The PDK used here is ASAP7 with modified .lib files: the timing, capacitance and power values were changed, while the .lef, .gds and wire RC files are unchanged. All results below are for the modified .lib, and differ from what the original PDK gives.

===== src/rtl/instr_fetch_unit_pkg.sv =====
// Shared definitions for the instruction fetch unit.
// Holds the instruction word width, the default PC/reset/halt constants
// shared with the decoder and memory, and the instruction word type.
package instr_fetch_unit_pkg;

   localparam int          INSTR_W       = 32;
   localparam int          PC_W_DEF      = 32;
   localparam int          RESET_PC_DEF  = 0;
   localparam logic [31:0] HALT_WORD_DEF = 32'hFFFF_FFFF;

   typedef logic [INSTR_W-1:0] instr_t;

endpackage


===== src/rtl/instr_fetch_unit_if.sv =====
// Instruction memory bus between the fetch unit and a word-addressed,
// combinational-read instruction memory.
//   imem_addr  : word address presented by the fetch unit
//   imem_instr : instruction word returned combinationally for imem_addr
// Modports: master = fetch unit, slave = memory.
interface instr_fetch_unit_if
   import instr_fetch_unit_pkg::*;
#(
   parameter int PC_W = PC_W_DEF
);
   logic [PC_W-1:0] imem_addr;
   instr_t          imem_instr;

   modport master (output imem_addr, input imem_instr);
   modport slave  (input imem_addr, output imem_instr);
endinterface


===== src/rtl/instr_fetch_unit_sat_counter.sv =====
// Saturating up-counter used for the fetch and stall performance counters.
//   clk   : rising-edge clock
//   rst_n : synchronous active-low reset, clears q
//   inc   : count one event this cycle
//   q     : current count, sticks at all-ones instead of wrapping
module sat_counter #(
   parameter int W = 16
) (
   input  logic         clk,
   input  logic         rst_n,
   input  logic         inc,
   output logic [W-1:0] q
);

   always_ff @(posedge clk) begin
      if (!rst_n) begin
         q <= '0;
      end else if (inc && (q != {W{1'b1}})) begin
         q <= q + W'(1);
      end
   end

endmodule


===== src/rtl/instr_fetch_unit.sv =====
// IF stage of the pipeline: owns the PC, drives the instruction memory
// address, and captures the returned word into the IF/ID register.
// Ports:
//   clk, rst_n       : clock and synchronous active-low reset
//   imem             : instruction memory bus (master side)
//   stall_i          : hold PC and IF/ID this cycle
//   redirect_i       : load redirect_pc_i into the PC and squash IF/ID
//   redirect_pc_i    : redirect target (word address)
//   if_id_valid      : IF/ID holds a real instruction
//   if_id_instr      : captured instruction, 0 for a bubble
//   if_id_pc         : PC of if_id_instr
//   halted           : fetch stopped on the halt word or an address error
//   addr_err         : sticky, fetch attempted beyond the memory
//   fetch_cnt        : saturating count of captured instructions
//   stall_cnt        : saturating count of honoured stall cycles
module instr_fetch_unit
   import instr_fetch_unit_pkg::*;
#(
   parameter int          PC_W      = PC_W_DEF,
   parameter int          MEM_DEPTH = 256,
   parameter int          RESET_PC  = RESET_PC_DEF,
   parameter logic [31:0] HALT_WORD = HALT_WORD_DEF,
   parameter int          CNT_W     = 16
) (
   input  logic                clk,
   input  logic                rst_n,
   instr_fetch_unit_if.master  imem,
   input  logic                stall_i,
   input  logic                redirect_i,
   input  logic [PC_W-1:0]     redirect_pc_i,
   output logic                if_id_valid,
   output instr_t              if_id_instr,
   output logic [PC_W-1:0]     if_id_pc,
   output logic                halted,
   output logic                addr_err,
   output logic [CNT_W-1:0]    fetch_cnt,
   output logic [CNT_W-1:0]    stall_cnt
);

   // Compare at PC_W+1 bits so a MEM_DEPTH of 2^PC_W cannot alias to 0.
   localparam logic [PC_W:0]   DEPTH_X  = (PC_W+1)'(MEM_DEPTH);
   localparam logic [PC_W-1:0] RESET_PC_L = PC_W'(RESET_PC);

   logic [PC_W-1:0] pc_q;
   logic            out_of_range;
   logic            is_halt;
   logic            fetch_inc;
   logic            stall_inc;

   assign imem.imem_addr = pc_q;

   assign out_of_range = ({1'b0, pc_q} >= DEPTH_X);
   assign is_halt      = (imem.imem_instr == HALT_WORD);

   // Counter enables follow the same priority order as the PC update below.
   assign stall_inc = !redirect_i && !halted && stall_i;
   assign fetch_inc = !redirect_i && !halted && !stall_i && !out_of_range && !is_halt;

   always_ff @(posedge clk) begin
      if (!rst_n) begin
         pc_q        <= RESET_PC_L;
         if_id_valid <= 1'b0;
         if_id_instr <= '0;
         if_id_pc    <= '0;
         halted      <= 1'b0;
         addr_err    <= 1'b0;
      end else if (redirect_i) begin
         // Squash IF/ID; the target word is captured on the following edge.
         pc_q        <= redirect_pc_i;
         if_id_valid <= 1'b0;
         if_id_instr <= '0;
         halted      <= 1'b0;
      end else if (halted || stall_i) begin
         // Hold everything.
      end else if (out_of_range) begin
         // imem_instr is meaningless here and must not be captured.
         addr_err    <= 1'b1;
         halted      <= 1'b1;
         if_id_valid <= 1'b0;
         if_id_instr <= '0;
      end else if (is_halt) begin
         // PC keeps pointing at the sentinel.
         halted      <= 1'b1;
         if_id_valid <= 1'b0;
         if_id_instr <= '0;
      end else begin
         if_id_valid <= 1'b1;
         if_id_instr <= imem.imem_instr;
         if_id_pc    <= pc_q;
         pc_q        <= pc_q + PC_W'(1);
      end
   end

   sat_counter #(.W(CNT_W)) u_fetch_cnt (
      .clk   (clk),
      .rst_n (rst_n),
      .inc   (fetch_inc),
      .q     (fetch_cnt)
   );

   sat_counter #(.W(CNT_W)) u_stall_cnt (
      .clk   (clk),
      .rst_n (rst_n),
      .inc   (stall_inc),
      .q     (stall_cnt)
   );

endmodule


===== src/flat_wrapper.sv =====
// flat-port wrapper written by rule: the top's interface ports become plain ports
module instr_fetch_unit_flat import instr_fetch_unit_pkg::*;
#(
   parameter int          PC_W      = PC_W_DEF,
   parameter int          MEM_DEPTH = 256,
   parameter int          RESET_PC  = RESET_PC_DEF,
   parameter logic [31:0] HALT_WORD = HALT_WORD_DEF,
   parameter int          CNT_W     = 16
)
  (clk, rst_n, stall_i, redirect_i, redirect_pc_i, if_id_valid, if_id_instr, if_id_pc, halted, addr_err, fetch_cnt, stall_cnt, imem_imem_addr, imem_imem_instr);
  instr_fetch_unit_if #(.PC_W(PC_W)) imem_i ();
  input  logic clk;
  input  logic rst_n;
  input  logic stall_i;
  input  logic redirect_i;
  input  logic [PC_W-1:0] redirect_pc_i;
  output logic if_id_valid;
  output instr_t if_id_instr;
  output logic [PC_W-1:0] if_id_pc;
  output logic halted;
  output logic addr_err;
  output logic [CNT_W-1:0] fetch_cnt;
  output logic [CNT_W-1:0] stall_cnt;
  output wire logic [$bits(imem_i.imem_addr)-1:0] imem_imem_addr;
  input wire logic [$bits(imem_i.imem_instr)-1:0] imem_imem_instr;
  assign imem_imem_addr = imem_i.imem_addr;
  assign imem_i.imem_instr = imem_imem_instr;
  instr_fetch_unit #(.PC_W(PC_W), .MEM_DEPTH(MEM_DEPTH), .RESET_PC(RESET_PC), .HALT_WORD(HALT_WORD), .CNT_W(CNT_W)) u_core (.clk(clk), .rst_n(rst_n), .imem(imem_i), .stall_i(stall_i), .redirect_i(redirect_i), .redirect_pc_i(redirect_pc_i), .if_id_valid(if_id_valid), .if_id_instr(if_id_instr), .if_id_pc(if_id_pc), .halted(halted), .addr_err(addr_err), .fetch_cnt(fetch_cnt), .stall_cnt(stall_cnt));
endmodule

===== config.mk =====
export PLATFORM = asap7
export DESIGN_NAME = instr_fetch_unit_flat
export DESIGN_NICKNAME = d
export VERILOG_FILES = /design/src/rtl/instr_fetch_unit_pkg.sv /design/src/rtl/instr_fetch_unit_if.sv /design/src/rtl/instr_fetch_unit_sat_counter.sv /design/src/rtl/instr_fetch_unit.sv /design/src/flat_wrapper.sv
export SDC_FILE = /design/constraint.sdc
export NUM_CORES = 1
export LEC_CHECK = 0
export ABC_AREA = 1
export ABC_CLOCK_PERIOD_IN_PS = 580
export BUFFER_PORTS_ARGS = -buffer_cell BUFx4_ASAP7_75t_R
export CAP_MARGIN = 25
export CORE_MARGIN = 1.5
export CORE_UTILIZATION = 35
export CORNER = WC
export DETAILED_ROUTE_END_ITERATION = 10
export PLACE_DENSITY = 0.68
export SLEW_MARGIN = 15
export SYNTH_ARGS = -nofsm -noshare
export SYNTH_HDL_FRONTEND = slang
export SYNTH_HIERARCHICAL = 1
export SYNTH_MINIMUM_KEEP_SIZE = 0
export SYNTH_SLANG_ARGS = --single-unit
export WC_NLDM_LIB_FILES = /design/modified/asap7sc7p5t_AO_RVT_SS_nldm_211120.lib /design/modified/asap7sc7p5t_INVBUF_RVT_SS_nldm_220122.lib /design/modified/asap7sc7p5t_OA_RVT_SS_nldm_211120.lib /design/modified/asap7sc7p5t_SIMPLE_RVT_SS_nldm_211120.lib /design/modified/asap7sc7p5t_SEQ_RVT_SS_nldm_220123.lib

===== constraint.sdc =====
# times in ps, capacitances in fF
create_clock -name clk -period 580 [get_ports clk]
set_input_delay 116 -clock clk [delete_from_list [all_inputs] [get_ports clk]]
set_output_delay 116 -clock clk [all_outputs]
set_load 2 [all_outputs]

===== asap7_excerpts/config.mk =====
# Excerpt of asap7/config.mk
# A value set with ?= is a default, which the design's own settings replace.
export DONT_USE_CELLS          = *x1p*_ASAP7* *xp*_ASAP7*
export DONT_USE_CELLS          += SDF* ICG*
export IO_PLACER_H             ?= M4
export IO_PLACER_V             ?= M5
export PLACE_DENSITY ?= 0.60
export MIN_ROUTING_LAYER       ?= M2
export MIN_CLK_ROUTING_LAYER   ?= M4
export MAX_ROUTING_LAYER       ?= M7

===== asap7_excerpts/tech.lef =====
# Excerpt of asap7/lef/asap7_tech_1x_201209.lef
LAYER M2
  TYPE ROUTING ;
  DIRECTION HORIZONTAL ;
  WIDTH 0.018 ;
  PITCH 0.045 0.036 ;
END M2
LAYER M3
  TYPE ROUTING ;
  DIRECTION VERTICAL ;
  PITCH 0.036 ;
  WIDTH 0.018 ;
END M3
LAYER M4
  TYPE ROUTING ;
  DIRECTION HORIZONTAL ;
  PITCH 0.048 ;
  WIDTH 0.024 ;
END M4
LAYER M5
  TYPE ROUTING ;
  DIRECTION VERTICAL ;
  PITCH 0.048 ;
  WIDTH 0.024 ;
END M5
LAYER M6
  TYPE ROUTING ;
  DIRECTION HORIZONTAL ;
  PITCH 0.064 ;
  WIDTH 0.032 ;
END M6
LAYER M7
  TYPE ROUTING ;
  DIRECTION VERTICAL ;
  PITCH 0.064 ;
  WIDTH 0.032 ;
  TYPE ROUTING ;
  DIRECTION VERTICAL ;
END M7
# Excerpt of asap7/lef/asap7sc7p5t_28_R_1x_220121a.lef
SITE asap7sc7p5t
  CLASS CORE ;
  SIZE 0.054 BY 0.270 ;
END asap7sc7p5t

===== asap7_excerpts/setRC.tcl =====
# Excerpt of asap7/setRC.tcl
# Resistance in kohm and capacitance in fF, per um of wire. Final timing uses extracted values instead.
set_layer_rc -layer M2 -resistance 4.62311E-02 -capacitance 1.84542E-01
set_layer_rc -layer M3 -resistance 3.63251E-02 -capacitance 1.53955E-01
set_layer_rc -layer M4 -resistance 2.03083E-02 -capacitance 1.89434E-01
set_layer_rc -layer M5 -resistance 1.93005E-02 -capacitance 1.71593E-01
set_layer_rc -layer M6 -resistance 1.18619E-02 -capacitance 1.76146E-01
set_layer_rc -layer M7 -resistance 1.25311E-02 -capacitance 1.47030E-01
set_wire_rc -signal -resistance 3.23151E-02 -capacitance 1.73323E-01
set_wire_rc -clock -resistance 5.13971E-02 -capacitance 1.44549E-01

===== asap7_excerpts/modified/cells.lib =====
/* modified .lib (not the original values) */
/* Excerpt of the modified library that the flow read. It holds, for a selection of cell families,
   the type with the most total area after synthesis of the first run. It also covers part of the
   worst setup path after layout of the first run. Some of that path's arcs have their delay table,
   with only the index points near the path's slews and loads. Further tables are examples, with
   their first few index points only. All files have the units and conditions of the first. Other
   cells, attributes and tables are omitted. */
/* /design/modified/asap7sc7p5t_AO_RVT_SS_nldm_211120.lib (modified) */
library (asap7sc7p5t_AO_RVT_SS_nldm_211120) {
  delay_model : table_lookup;
  capacitive_load_unit (1,ff);
  leakage_power_unit : "1pW";
  time_unit : "1ps";
  voltage_unit : "1V";
  nom_voltage : 0.63;
  lu_table_template (delay_template_7x7_x1) {
    variable_1 : input_net_transition;
    variable_2 : total_output_net_capacitance;
  }
  cell (AO21x1_ASAP7_75t_R) {
    area : 0.08748;
    leakage_power () {
      value : 3318.79;
    }
    pin (Y) {
      direction : output;
      function : "(A1 * A2) + (B)";
      timing () {
        related_pin : "A1";
        timing_sense : positive_unate;
        timing_type : combinational;
        cell_rise (delay_template_7x7_x1) {
          index_1 ("5, 10, 20");
          index_2 ("0.72, 1.44");
          values ( \
            "29.4365, 35.7004", \
            "30.9428, 37.2104", \
            "33.8563, 40.083" \
          );
        }
      }
    }
    pin (A1) {
      direction : input;
      capacitance : 0.684293;
    }
    pin (A2) {
      direction : input;
      capacitance : 0.702575;
    }
    pin (B) {
      direction : input;
      capacitance : 0.703758;
    }
  }
}
/* /design/modified/asap7sc7p5t_INVBUF_RVT_SS_nldm_220122.lib (modified) */
library (asap7sc7p5t_INVBUF_RVT_SS_nldm_211120) {
  lu_table_template (delay_template_7x7_x1) {
    variable_1 : input_net_transition;
    variable_2 : total_output_net_capacitance;
  }
  power_lut_template (power_template_7x7_x1) {
    variable_1 : input_transition_time;
    variable_2 : total_output_net_capacitance;
  }
  cell (BUFx2_ASAP7_75t_R) {
    area : 0.0729;
    leakage_power () {
      value : 2715.7;
    }
    pin (Y) {
      direction : output;
      function : "A";
      timing () {
        related_pin : "A";
        timing_sense : positive_unate;
        timing_type : combinational;
        cell_rise (delay_template_7x7_x1) {
          index_1 ("5, 10");
          index_2 ("1.44, 2.88");
          values ( \
            "30.2648, 36.834", \
            "32.6172, 39.2157" \
          );
        }
      }
    }
    pin (A) {
      direction : input;
      capacitance : 0.49637;
    }
  }
  cell (INVx1_ASAP7_75t_R) {
    area : 0.04374;
    leakage_power () {
      value : 1407.24;
    }
    pin (Y) {
      direction : output;
      function : "!A";
      internal_power () {
        related_pin : "A";
        rise_power (power_template_7x7_x1) {
          index_1 ("5, 10");
          index_2 ("0.72, 1.44, 2.88");
          values ( \
            "0.139982, 0.142143, 0.14368", \
            "0.135981, 0.139061, 0.140872" \
          );
        }
      }
    }
    pin (A) {
      direction : input;
      capacitance : 0.706095;
    }
  }
  cell (INVx3_ASAP7_75t_R) {
    area : 0.0729;
    pin (Y) {
      direction : output;
      function : "!A";
      timing () {
        related_pin : "A";
        timing_sense : negative_unate;
        timing_type : combinational;
        cell_rise (delay_template_7x7_x1) {
          index_1 ("20, 40");
          index_2 ("1.44, 2.88, 5.76");
          values ( \
            "13.0322, 16.9938, 23.3311", \
            "17.1743, 22.6802, 30.9692" \
          );
        }
      }
    }
    pin (A) {
      direction : input;
      capacitance : 2.00345;
    }
  }
}
/* /design/modified/asap7sc7p5t_OA_RVT_SS_nldm_211120.lib (modified) */
library (asap7sc7p5t_OA_RVT_SS_nldm_211120) {
  lu_table_template (delay_template_7x7_x1) {
    variable_1 : input_net_transition;
    variable_2 : total_output_net_capacitance;
  }
  cell (OAI21x1_ASAP7_75t_R) {
    area : 0.11664;
    leakage_power () {
      value : 2691.99;
    }
    pin (Y) {
      direction : output;
      function : "(!A1 * !A2) + (!B)";
      timing () {
        related_pin : "A1";
        timing_sense : negative_unate;
        timing_type : combinational;
        cell_rise (delay_template_7x7_x1) {
          index_1 ("5, 10, 20");
          index_2 ("0.72, 1.44");
          values ( \
            "14.2054, 18.601", \
            "15.5315, 19.9063", \
            "18.3755, 22.7613" \
          );
        }
      }
    }
    pin (A1) {
      direction : input;
      capacitance : 1.31615;
    }
    pin (A2) {
      direction : input;
      capacitance : 1.11919;
    }
    pin (B) {
      direction : input;
      capacitance : 1.49448;
    }
  }
}
/* /design/modified/asap7sc7p5t_SIMPLE_RVT_SS_nldm_211120.lib (modified) */
library (asap7sc7p5t_SIMPLE_RVT_SS_nldm_211120) {
  lu_table_template (delay_template_7x7_x1) {
    variable_1 : input_net_transition;
    variable_2 : total_output_net_capacitance;
  }
  power_lut_template (power_template_7x7_x1) {
    variable_1 : input_transition_time;
    variable_2 : total_output_net_capacitance;
  }
  cell (AND2x2_ASAP7_75t_R) {
    area : 0.08748;
    leakage_power () {
      value : 2619.81;
    }
    pin (Y) {
      direction : output;
      function : "(A * B)";
      timing () {
        related_pin : "B";
        timing_sense : positive_unate;
        timing_type : combinational;
        cell_fall (delay_template_7x7_x1) {
          index_1 ("20, 40");
          index_2 ("1.44, 2.88");
          values ( \
            "33.3715, 38.0253", \
            "40.5007, 45.0693" \
          );
        }
      }
    }
    pin (A) {
      direction : input;
      capacitance : 0.58622;
    }
    pin (B) {
      direction : input;
      capacitance : 0.642408;
    }
  }
  cell (NAND2x1_ASAP7_75t_R) {
    area : 0.08748;
    leakage_power () {
      value : 1172.88;
    }
    pin (Y) {
      direction : output;
      function : "(!A) + (!B)";
      timing () {
        related_pin : "A";
        timing_sense : negative_unate;
        timing_type : combinational;
        cell_rise (delay_template_7x7_x1) {
          index_1 ("10, 20, 40, 80");
          index_2 ("0.72, 1.44");
          values ( \
            "14.7439, 18.9924", \
            "17.8835, 22.1063", \
            "23.8016, 28.6378", \
            "32.1369, 38.7375" \
          );
        }
      }
      timing () {
        related_pin : "B";
        timing_sense : negative_unate;
        timing_type : combinational;
        cell_rise (delay_template_7x7_x1) {
          index_1 ("20, 40, 80, 160");
          index_2 ("0.72, 1.44, 2.88, 5.76");
          values ( \
            "15.4422, 19.6413, 28.0429, 44.4906", \
            "20.3328, 25.8612, 34.5158, 50.8889", \
            "27.0803, 34.5947, 46.3104, 64.0502", \
            "36.3193, 46.7066, 62.9493, 87.282" \
          );
        }
      }
    }
    pin (A) {
      direction : input;
      capacitance : 1.3781;
    }
    pin (B) {
      direction : input;
      capacitance : 1.37742;
    }
  }
  cell (NOR2x1_ASAP7_75t_R) {
    area : 0.08748;
    leakage_power () {
      value : 2042.32;
    }
    pin (Y) {
      direction : output;
      function : "(!A * !B)";
      timing () {
        related_pin : "A";
        timing_sense : negative_unate;
        timing_type : combinational;
        cell_fall (delay_template_7x7_x1) {
          index_1 ("10, 20, 40");
          index_2 ("0.72, 1.44, 2.88, 5.76, 11.52");
          values ( \
            "13.86, 17.595, 24.8123, 39.0269, 67.1613", \
            "17.5799, 21.3292, 28.536, 42.7767, 71.0433", \
            "23.8953, 28.6283, 36.3198, 50.3633, 78.6689" \
          );
        }
      }
      timing () {
        related_pin : "B";
        timing_sense : negative_unate;
        timing_type : combinational;
        cell_fall (delay_template_7x7_x1) {
          index_1 ("10, 20, 40");
          index_2 ("0.72, 1.44, 2.88, 5.76");
          values ( \
            "11.9791, 15.7495, 22.9735, 37.1194", \
            "15.6139, 19.4738, 26.6724, 40.9157", \
            "20.8037, 26.0597, 34.269, 48.5264" \
          );
        }
      }
      internal_power () {
        related_pin : "B";
        rise_power (power_template_7x7_x1) {
          index_1 ("5, 10");
          index_2 ("0.72, 1.44, 2.88");
          values ( \
            "0.159366, 0.161685, 0.162959", \
            "0.155093, 0.157875, 0.160203" \
          );
        }
      }
    }
    pin (A) {
      direction : input;
      capacitance : 0.940205;
    }
    pin (B) {
      direction : input;
      capacitance : 0.955654;
    }
  }
  cell (XOR2x2_ASAP7_75t_R) {
    area : 0.16038;
    leakage_power () {
      value : 3489.02;
    }
    pin (Y) {
      direction : output;
      function : "(A * !B) + (!A * B)";
      timing () {
        related_pin : "A";
        timing_sense : positive_unate;
        timing_type : combinational;
        when : "!B";
        cell_rise (delay_template_7x7_x1) {
          index_1 ("5, 10");
          index_2 ("1.44, 2.88, 5.76");
          values ( \
            "36.9321, 43.7584, 55.5202", \
            "38.5606, 45.3723, 57.1257" \
          );
        }
      }
    }
    pin (A) {
      direction : input;
      capacitance : 0.991288;
    }
    pin (B) {
      direction : input;
      capacitance : 1.05435;
    }
  }
}
/* /design/modified/asap7sc7p5t_SEQ_RVT_SS_nldm_220123.lib (modified) */
library (asap7sc7p5t_SEQ_RVT_SS_nldm_220123) {
  lu_table_template (delay_template_7x7) {
    variable_1 : input_net_transition;
    variable_2 : total_output_net_capacitance;
  }
  power_lut_template (passive_power_template_7x1) {
    variable_1 : input_transition_time;
  }
  cell (DFFHQNx1_ASAP7_75t_R) {
    area : 0.2916;
    leakage_power () {
      value : 3620.48;
    }
    pin (QN) {
      direction : output;
      function : "IQN";
      timing () {
        related_pin : "CLK";
        timing_sense : non_unate;
        timing_type : rising_edge;
        cell_fall (delay_template_7x7) {
          index_1 ("20, 40");
          index_2 ("2.88, 5.76");
          values ( \
            "68.9475, 82.6654", \
            "73.8655, 87.5858" \
          );
        }
      }
    }
    pin (CLK) {
      direction : input;
      capacitance : 0.513634;
      internal_power () {
        when : "(!D * !QN)";
        fall_power (passive_power_template_7x1) {
          index_1 ("5, 10, 20");
          values ( \
            "0.645362, 0.642355, 0.636496" \
          );
        }
      }
    }
    pin (D) {
      direction : input;
      capacitance : 0.603435;
    }
    ff (IQN,IQNN) {
      clocked_on : "CLK";
      next_state : "!D";
    }
  }
}

The following results are with the modified .lib, not the original.
# After elaboration in Yosys (flattened, before gate mapping)
# Index checks and enable logic that the tools add are counted.
word_totals:
  reg_bits: 131
  input_bits: 68
classes:
  mux: 10
  addsub: 3
  n_eq_ne: 6
  bitwise_logic: 5
  n_lt_le_gt_ge: 1
  n_reduce_logical: 19
op_table:
  columns: ["op", "n"]
  rows:
  - ["$mux W32", 6]
  - ["$add A16 B1 Y16 const B", 2]
  - ["$add A32 B1 Y32 const B", 1]
  - ["$eq A32 B32 Y1 const B", 1]
  - ["$ge A32 B9 Y1 const B", 1]
  - ["$ne A16 B16 Y1 const B", 2]
  - ["$logic_and A1 B1 Y1", 7]
  - ["$ne A2 B2 Y1 const B", 3]
  - ["$reduce_and A3 Y1", 2]
  - ["$logic_not A1 Y1", 5]
  - ["$not A1 Y1", 5]
  - ["$mux W1", 4]
  - ["$reduce_and A4 Y1", 1]
  - ["$reduce_and A2 Y1", 1]
  - ["$reduce_bool A2 Y1", 1]
  - ["$reduce_or A2 Y1", 1]
  - ["$logic_or A1 B1 Y1", 1]

# Depth between registers and ports, before layout
# Gate-level depths: netlist of the first run.
depth:
  depth_word: 6
  mapped_depth: 18
  ltp_nobuf: 16

# Hierarchy
# The synthesis of the first run kept the hierarchy.
modules_own_cells:
  columns: ["module", "area_per_inst_um2", "instances", "cells_each"]
  rows:
  - ["instr_fetch_unit", 72.186, 1, 615]
  - ["sat_counter", 16.198, 2, 143]

# Least setup slack after synthesis of the first run
# No wires, ideal clock.
synth_path:
  path_kind: "input-to-reg"
  from: "input port imem_imem_instr[9]"
  to: "register u_core.u_fetch_cnt.q[13]"
  setup_ps: 21.6
  n_path_buf: 2
  slack_ps: -64.4
  path_stages: 18
  t_arrival_ps: 622.8
  cell_sequence: "NAND2x1 NOR2x1 NAND2x1 NOR2x1 AND2x2 NOR3x2 NAND2x2 BUFx12f INVx1 BUFx2 INVx1 NOR2x1 NAND2x1 NOR2x1 NAND2x1 NOR2x1 AND2x2 NOR2x1"
synth_between:
  elab_chain_len: 4
synth_rtl:
  columns: ["item", "line", "text"]
  rows:
  - ["start: declaration", "flat_wrapper.sv:25", "input wire logic [$bits(imem_i.imem_instr)-1:0] imem_imem_instr;"]
  - ["$eq A32 B32 Y1", "instr_fetch_unit.sv:53", "assign is_halt = (imem.imem_instr == HALT_WORD);"]
  - ["$logic_not A1 Y1", "instr_fetch_unit.sv:57", "assign fetch_inc = !redirect_i && !halted && !stall_i && !out_of_range && !is_halt;"]
  - ["$logic_and A1 B1 Y1", "instr_fetch_unit.sv:57", null]
  - ["net u_core.fetch_inc", "instr_fetch_unit.sv:47", "logic fetch_inc;"]
  - ["$logic_and A1 B1 Y1", "instr_fetch_unit_sat_counter.sv:18", "end else if (inc && (q != {W{1'b1}})) begin"]
  - ["end signal: assignment", "instr_fetch_unit_sat_counter.sv:19", "q <= q + W'(1);"]
  - ["end: declaration", "instr_fetch_unit_sat_counter.sv:12", "output logic [W-1:0] q"]
# The timed path passes the listed nets, and every way through them passes these cells.
# A chain may end at the register's enable or synchronous reset.

# Worst setup path after layout of the first run
layout_path:
  from: "register u_core.pc_q[16] (netlist: u_core/imem.imem_addr[16])"
  to: "register u_core.u_fetch_cnt.q[13]"
layout_between:
  elab_chain_len: 5
layout_rtl:
  columns: ["item", "line", "text"]
  rows:
  - ["start: declaration", "instr_fetch_unit.sv:44", "logic [PC_W-1:0] pc_q;"]
  - ["start signal: assignment", "instr_fetch_unit.sv:69", "pc_q <= redirect_pc_i;"]
  - ["start signal: assignment", "instr_fetch_unit.sv:90", "pc_q <= pc_q + PC_W'(1);"]
  - ["$ge A32 B9 Y1", "instr_fetch_unit.sv:52", "assign out_of_range = ({1'b0, pc_q} >= DEPTH_X);"]
  - ["$logic_not A1 Y1", "instr_fetch_unit.sv:57", null]
  - ["$logic_and A1 B1 Y1 (2 in a row)", "instr_fetch_unit.sv:57", null]
  - ["net u_core.fetch_inc", "instr_fetch_unit.sv:47", null]
  - ["$logic_and A1 B1 Y1", "instr_fetch_unit_sat_counter.sv:18", null]
# The timed path passes the listed nets, and every way through them passes these cells.

# The excerpt's cells in the synthesized netlist of the first run
synth_cell_usage:
  columns: ["cell", "n", "total_area_um2"]
  rows:
  - ["DFFHQNx1", 131, 38.200]
  - ["NOR2x1", 130, 11.372]
  - ["INVx1", 202, 8.835]
  - ["NAND2x1", 93, 8.136]
  - ["AND2x2", 86, 7.523]
  - ["OAI21x1", 57, 6.648]
  - ["BUFx2", 22, 1.604]
  - ["XOR2x2", 5, 0.802]
  - ["AO21x1", 6, 0.525]
  - ["other types (21)", 169, 20.937]
  - ["total", 901, 104.582]

# Cell delays on the worst setup path of the routed design of the first run
# With extracted wires. A load is pins plus wire; the timer also models wire resistance, so a delay can differ from the table's value at that load.
layout_launch:
  path_kind: "reg-to-reg"
  launch_clock_arrival_ps: 158.7
layout_arcs:
  columns: ["cell", "arc", "edges", "input_wire_delay_ps", "in_slew_ps", "fanout", "load_fF", "cell_delay_ps", "out_arrival_ps"]
  rows:
  - ["DFFHQNx1", "CLK->QN", "rise->fall", 0.0, 32.1, 3, 4.04, 77.2, 235.9]
  - ["NAND2x1", "A->Y", "fall->rise", 0.5, 49.2, 1, 1.13, 28.7, 265.1]
  - ["NOR2x1", "A->Y", "rise->fall", 0.2, 30.3, 2, 2.98, 32.9, 298.1]
  - ["NAND2x1", "B->Y", "fall->rise", 0.3, 40.5, 2, 2.27, 30.9, 329.3]
  - ["NOR2x1", "A->Y", "rise->fall", 0.2, 39.1, 1, 1.42, 28.1, 357.6]
  - ["NAND2x1", "B->Y", "fall->rise", 0.1, 27.3, 2, 3.39, 33.0, 390.6]
  - ["NOR3x2", "B->Y", "rise->fall", 0.7, 53.5, 2, 3.38, 36.5, 427.9]
  - ["NAND2x2", "A->Y", "fall->rise", 0.3, 40.9, 2, 4.53, 33.3, 461.5]
  - ["INVx5", "A->Y", "rise->fall", 1.1, 41.8, 6, 10.09, 27.2, 489.8]
  - ["INVx3", "A->Y", "fall->rise", 0.8, 33.6, 1, 0.98, 14.2, 504.8]
  - ["NOR2x1", "B->Y", "rise->fall", 0.0, 15.5, 1, 1.35, 17.3, 522.1]
  - ["NAND2x1", "A->Y", "fall->rise", 0.1, 33.9, 1, 1.02, 23.9, 546.1]
  - ["NOR2x1", "B->Y", "rise->fall", 0.1, 28.0, 1, 1.39, 21.7, 567.9]
  - ["NAND2x1", "A->Y", "fall->rise", 0.1, 24.2, 1, 1.02, 20.9, 588.9]
  - ["NOR2x1", "B->Y", "rise->fall", 0.1, 23.5, 2, 1.89, 22.9, 611.9]
  - ["AND2x2", "B->Y", "fall->fall", 0.1, 32.5, 1, 1.05, 36.6, 648.6]
  - ["NOR2x1", "A->Y", "fall->rise", 0.1, 13.5, 1, 0.77, 17.0, 665.7]
layout_path_end:
  t_arrival_ps: 665.8
  required_time_ps: 718.5
  slack_ps: 52.7

The following results are with the modified .lib, not the original.
==> impl_metrics.tcl, run 1 <==
set metrics [dict create \
    status "finished, final reports clean" \
    tritoncts "built" \
    clk_latency_ps 159 \
    syn_nets 969 \
    cts-root-buf "BUFx4" \
    yosysWarningCount 35 \
    core_um2 293.0 \
    nNetsFinal 1164 \
    ant_nets 0 \
    gp_congestion 0.5310 \
    switching_share_pct 24.34 \
    p_leak_uw 2.739 \
    powerDensity_nw_per_um2 4348 \
    cp-start-kind "register" \
    internal-power_uw 433.1 \
    ctsHtreeMaxLevel 4 \
    tightest_slew_ps 197.2 \
    portBuffers 198 \
    cp.arrival_ps 666 \
    placementRows 63 \
    drive_gt1_share_pct 38.14 \
    initial_utilization_pct 35.69 \
    required_ps 718 \
    final_max_slew_viol_count 0 \
    grt_pass1_wl_um 3519 \
    power.switching_uw 140.2 \
    synth_area_um2 104.6 \
    fin_area_um2 132.5 \
    path_max_fanout 6 \
    yosys.cell_types.count 30 \
    path_cells "NAND2x1 -> NOR2x1 -> NAND2x1 -> NOR2x1 -> NAND2x1 -> NOR3x2 -> NAND2x2 -> INVx5 -> INVx3 -> NOR2x1 -> NAND2x1 -> NOR2x1 -> NAND2x1 -> NOR2x1 -> AND2x2 -> NOR2x1" \
    cts_resized 0 \
    routedWlPerCell_um 1.809 \
    reg2reg_depth 16 \
    grt_max_degree 58 \
    crit_cells 16 \
    ys_seq_elements 131 \
    grt_overflow 0 \
    final_hold_viol_count 0 \
    antenna_cells_inserted 0 \
    multi_input_area_um2 54.21 \
    combPwrFrac_pct 11.7 \
    areaGrowthSynthToFinish_pct 26.70 \
    register_area_um2 38.20 \
    place_area_um2 127.6 \
    cp-end-kind "register" \
    cts_buffer_depth 2 \
    cts_sinks 131 \
    hold_class "primary input to register" \
    postCtsHoldBufs 0 \
    instances_no_fill 1235 \
    drc 0 \
    cpMostUsedCell "NOR2x1" \
    track_usage_pct 6.720 \
    dpl.hpwl_um 1819 \
    ir_drop_v 0.001482 \
    syn_avg_cell_area_um2 0.1161 \
    cp_top_family "simple AND/OR/NAND/NOR gates" \
    fmax_mhz 1896 \
    timing.critical_path.buf_inv 2 \
    first_global_vias 6890 \
    slowest_stage "DFFHQNx1" \
    critPathMaxStageDelay_ps 77 \
    vias 7137 \
    max_slew_margin_pct 38.37 \
    max-cap-violations 0 \
    dieArea_um2 411.5 \
    final.min_clock_period_ps 527.3 \
    die_w_um 20.29 \
    setup_viol 0 \
    cts_buffers 17 \
    ys_seq_area_share_pct 36.53 \
    placedCellCount 1203 \
    crit_type "register to register" \
    fin_skew_ps 11.12 \
    wl_um 2234 \
    viasPerCell 5.779 \
    syn_inst 901 \
    min_delay_path_depth 3 \
    clkPwrFrac_pct 34.2 \
    dieHeight_um 20.29 \
    cts_setup_buffers 0 \
    path_clk_slew_ps 32 \
    drtPass1Iterations 5 \
    period_share_pct 90.91 \
    drtIter0Drc 107 \
    p_seq_share_pct 54.1 \
    num_io_pins 199 \
    nFillCells 1536 \
    holdWs_ps 15.21 \
    grt_setup_unrepaired "false" \
]
## routing by layer
layer	track usage, %	routed length [um]	vias to the layer above
M3	12.50	998	313
M7	0	0	-
M2	14.68	894	3618
M6	0	0	0
M1	-	-	3084
M4	3.530	220	122
M5	2.325	120	0
## placed cells by master, fill, tap and decap left out
cell and count:
AND3x1 33, NOR2x2 14, NOR2x1 130, INVx5 5
INVx2 4, BUFx4 199, OA21x2 29, BUFx6f 12
OAI21x1 57, BUFx3 12, AND3x2 1, INVx1 200
AND4x2 2, AND2x2 86, OAI22x1 32, XOR2x2 5
NAND3x2 1, AO31x2 1, INVx4 3, OA211x2 5
NAND3x1 6, NOR3x1 9, AO21x1 6, DFFHQNx1 131
AOI21x1 3, NAND2x2 23, INVx3 4, NOR3x2 1
AO32x1 1, BUFx10 16, NAND2x1 78
## worst reg2reg max path, stage by stage, from the launching register on
cell and delay (ps):
DFFHQNx1 77, NAND2x1 29, NOR2x1 33, NAND2x1 31, NOR2x1 28, NAND2x1 33, NOR3x2 37, NAND2x2 34
INVx5 28, INVx3 15, NOR2x1 17, NAND2x1 24, NOR2x1 22, NAND2x1 21, NOR2x1 23, AND2x2 37
NOR2x1 17
## cells by family (layout without fill, tap and decap cells)
| logic type | count (synthesis) | count (layout) | synth area share [%] |
|---|---|---|---|
| flops | 131 | 131 | 36.53 |
| xor+xnor | 5 | 5 | 0.7668 |
| simple gates | 384 | 384 | 34.85 |
| compound gates | 134 | 134 | 15.38 |
| buf+inv | 247 | 455 | 12.48 |
## worst paths after layout
check / from / slack [ps] / end
max: u_core/imem.imem_addr[16] / 53 / u_core/u_fetch_cnt/q[13]
min: rst_n / 15 / u_core/u_fetch_cnt/q[13]
min reg2reg: u_core/if_id_pc[27] / 75 / u_core/if_id_pc[27]
max reg2reg: u_core/imem.imem_addr[16] / 53 / u_core/u_fetch_cnt/q[13]
## Yosys cell counts
master	number	area, um2
INVx1	202	8.835
DFFHQNx1	131	38.20
NOR2x1	130	11.37
NAND2x1	93	8.136
AND2x2	86	7.523
OAI21x1	57	6.648
AND3x1	33	2.887
OAI22x1	32	4.666
OA21x2	29	2.960
BUFx2	22	1.604
NOR2x2	14	2.041
BUFx3	9	0.7873
NOR3x1	9	1.443
NAND2x2	8	1.166
AO21x1	6	0.5249
NAND3x1	6	0.9623
BUFx6f	5	0.7290
OA211x2	5	0.5832
XOR2x2	5	0.8019
INVx2	4	0.2333
AOI21x1	3	0.3499
AND4x2	2	0.2333
BUFx12f	2	0.5249
BUFx5	2	0.2333
AND3x2	1	0.1021
AO31x2	1	0.2333
AO32x1	1	0.1166
BUFx4	1	0.1021
NAND3x2	1	0.2916
NOR3x2	1	0.2916
## sequential cells by signal (all words and copies together) (netlist names)
signal and flops:
u_core/u_stall_cnt/q 16, u_core/addr_err 1, u_core/if_id_pc 32, u_core/imem.imem_addr 32, u_core/if_id_instr 32, u_core/u_fetch_cnt/q 16, u_core/if_id_valid 1, u_core/halted 1
## power by group through the flow
stage               registers, uW  logic, uW  clock network [uW]
detailed placement            323       68.0                   0
finish                        312       67.2                 197
CTS                           312       68.1                 202
global placement              323       67.7                   0
global route                  312       70.8                 208
floorplan                     322       47.5                   0
## per-stage QoR
step	power (uW)	setup WS [ps]	util (%)	TNS [ps]
after floorplan	369.8	-16.46	-	-21.73
after global placement	390.8	6.571	43.54	0
after detailed placement	391.0	6.181	43.54	0
after CTS	581.3	51.16	45.22	0
after global routing	590.8	27.84	45.22	0
final	576.1	52.70	45.22	0
## layout make-up
type / instances / share of cell area [%]
Multi-Input combinational cell: 523 / 40.91
Sequential cell: 131 / 28.83
Timing Repair Buffer: 217 / 16.85
Inverter: 206 / 6.921
Clock buffer: 22 / 3.059
Tap cell: 126 / 2.773
Clock inverter: 10 / 0.6602
(Power assumes the default switching activity.)
==> run 2: changes to the inputs <==
ABC_AREA = default   (was 1)
PLACE_DENSITY = 0.69   (was 0.68)
The following results are with the modified .lib, not the original.
==> run 2 against run 1 <==
Net effect:
- die area decreased by 16%
- non-clock buffer count increased by 4
- routed wire length decreased by 10%
- clock power increased by 11%
- largest cell class unchanged
- sequential share of layout area increased by 4.1 points
==> impl_metrics.tcl, run 2 <==
set metrics [dict create \
    syn_inst 674 \
    ir_drop_v 0.001668 \
    use_m2_pct 14.87 \
    cts_setup_buffers 0 \
    yosysMostFrequentCell "INVx1" \
    synth_top_area_share_pct 44.74 \
    areaGrowthSynthToFinish_pct 36.02 \
    drtPass1Iterations 4 \
    first_global_vias 5978 \
    r2r-start "u_core/imem.imem_addr[27]" \
    max_slew_margin_pct 30.35 \
    core_um2 240.2 \
    nNetsFinal 945 \
    dieArea_um2 346.6 \
    fin_skew_ps 11.92 \
    switching_share_pct 25.29 \
    ctsHtreeMaxLevel 4 \
    setup_viol 0 \
    cts_resized 0 \
    drive_gt1_share_pct 47.75 \
    final.min_clock_period_ps 565.1 \
    cts-root-buf "BUFx4" \
    pre_cts_ws_ps -20.97 \
    r2r-end "u_core/u_fetch_cnt/q[9]" \
    required_ps 718 \
    initial_utilization_pct 35.55 \
    path_clk_slew_ps 35 \
    internal-power_uw 430.1 \
    startpoint "u_core/imem.imem_addr[27]" \
    nFillCells 1205 \
    cts_buffers 17 \
    powerDensity_nw_per_um2 4986 \
    power.switching_uw 146.4 \
    total_power_uw 579.1 \
    clkPwrFrac_pct 37.7 \
    clk_latency_ps 159 \
    drtIter0Drc 127 \
    max-cap-violations 0 \
    synth_top_cells_by_area "DFFHQNx1 45%, AND2x2 9.2%, INVx1 7.1%, AO22x1 4.9%, AND3x1 4.4%" \
    cp-end-kind "register" \
    fin_util_pct 48.35 \
    synth_area_um2 85.38 \
    cp-endpoint "u_core/u_fetch_cnt/q[9]" \
    tritoncts "built" \
    syn_nets 742 \
    period_share_pct 97.44 \
    postCtsHoldBufs 0 \
    ys_seq_elements 131 \
    final_hold_viol_count 0 \
    antenna_cells_inserted 0 \
    dpl.hpwl_um 1551 \
    layout_common_cells "198 x BUFx4, 136 x INVx1, 131 x DFFHQNx1, 89 x AND2x2, 42 x AND3x1" \
    crit_type "register to register" \
    combPwrFrac_pct 8.8 \
    yosys.cell_types.count 37 \
    reg2reg_depth 10 \
    drc 0 \
    ys_seq_area_share_pct 44.74 \
    placedCellCount 972 \
    fmax_mhz 1770 \
    p_seq_share_pct 53.5 \
    synthFlopType "DFFHQNx1" \
    gp_congestion 0.5310 \
    routedWlPerCell_um 2.000 \
    die_w_um 18.62 \
    hold_class "primary input to register" \
    cts_sinks 131 \
    m4_usage_pct 4.343 \
    cts_buffer_depth 2 \
    tightest_slew_ps 222.9 \
    yosysWarningCount 35 \
    grt_max_degree 43 \
    track_usage_pct 6.979 \
    ff2ff_setup_slack_ps 15 \
    portBuffers 198 \
    num_io_pins 199 \
    status "finished, final reports clean" \
    top_usage_layer "M2" \
    final_max_slew_viol_count 0 \
    cp.arrival_ps 703 \
    syn_avg_cell_area_um2 0.1267 \
    synth_top_area_cell "DFFHQNx1" \
    dieHeight_um 18.62 \
    synth_common_cells "138 x INVx1, 131 x DFFHQNx1, 90 x AND2x2, 43 x AND3x1, 33 x BUFx2" \
    instances_no_fill 1004 \
    final_common_cell "BUFx4" \
    wl_um 2008 \
    path_max_fanout 3 \
    cp-start-kind "register" \
    viasPerCell 6.284 \
    p_leak_uw 2.528 \
    grt_overflow 0 \
    grt_pass1_wl_um 3062 \
    vias 6309 \
    ant_nets 0 \
    async_reset_ff_share_pct 0 \
    grtUsagem3_pct 12.25 \
    grt_setup_unrepaired "false" \
    placementRows 57 \
    worst_slack_ps 14.88 \
]
==> run 2: per-stage QoR <==
stage / hold slack (ps) / cell area [um2] / TNS (ps)
2_1_floorplan: 85.29 / 86.34 / -160.3
3_3_place_gp: 73.77 / 109.0 / -171.0
3_5_place_dp: 73.60 / 109.0 / -253.0
4_1_cts: 12.62 / 116.1 / 0
5_1_grt: 6.483 / 116.1 / 0
6_report: 18.60 / 116.1 / 0
==> run 2: how the worst min path moves through the flow <==
| stage | start | endpoint | slack [ps] | depth (start not counted) |
|---|---|---|---|---|
| 2_1_floorplan | u_core/if_id_pc[10] | u_core/if_id_pc[10] | 85 | 2 |
| 3_3_place_gp | u_core/if_id_pc[11] | u_core/if_id_pc[11] | 74 | 2 |
| 3_5_place_dp | u_core/if_id_pc[11] | u_core/if_id_pc[11] | 74 | 2 |
| 4_1_cts | redirect_pc_i[18] | u_core/imem.imem_addr[18] | 13 | 2 |
| 5_1_grt | redirect_pc_i[18] | u_core/imem.imem_addr[18] | 6 | 2 |
| 6_report | redirect_pc_i[18] | u_core/imem.imem_addr[18] | 19 | 2 |
==> run 2: logic make-up after synthesis <==
family / count (synthesis) / synth area share, %
AOI/OAI and AO/OA: 102 / 13.41
and+or+nand+nor: 247 / 27.75
DFF: 131 / 44.74
buffers and inverters: 175 / 10.43
xor gates and xnor gates: 19 / 3.671
==> run 2: metal layers <==
layer	vias up	wire, um
M1	2591	-
M2	3226	787
M3	355	849
M4	137	222
M5	0	148
M6	0	0
M7	-	0
==> run 2: layout make-up <==
cell class	count	area (um2)	area share [%]
multi-input cells	368	38.84	33.45
flip-flops and latches	131	38.20	32.89
repair buffers	221	22.53	19.40
inverters	138	6.080	5.235
clock inverters	15	3.791	3.264
clock buffers	17	3.368	2.900
well taps	114	3.324	2.863
==> run 2: power groups by stage <==
stage	clock [uW]	combinational (uW)	sequential, uW
3_5_place_dp	0	51.0	322
5_1_grt	230	53.1	310
6_report	218	50.7	310
2_1_floorplan	0	32.4	322
3_3_place_gp	0	50.9	322
4_1_cts	222	51.1	310
==> run 2: worst max-delay path, stage by stage (launching register included) <==
cell	delay (ps)
DFFHQNx1	64
AND4x1	54
AND5x2	70
NAND2x1	30
NOR3x2	28
AND2x4	36
INVx3	11
OR4x1	78
OR4x1	87
XNOR2x2	57
AND2x2	28
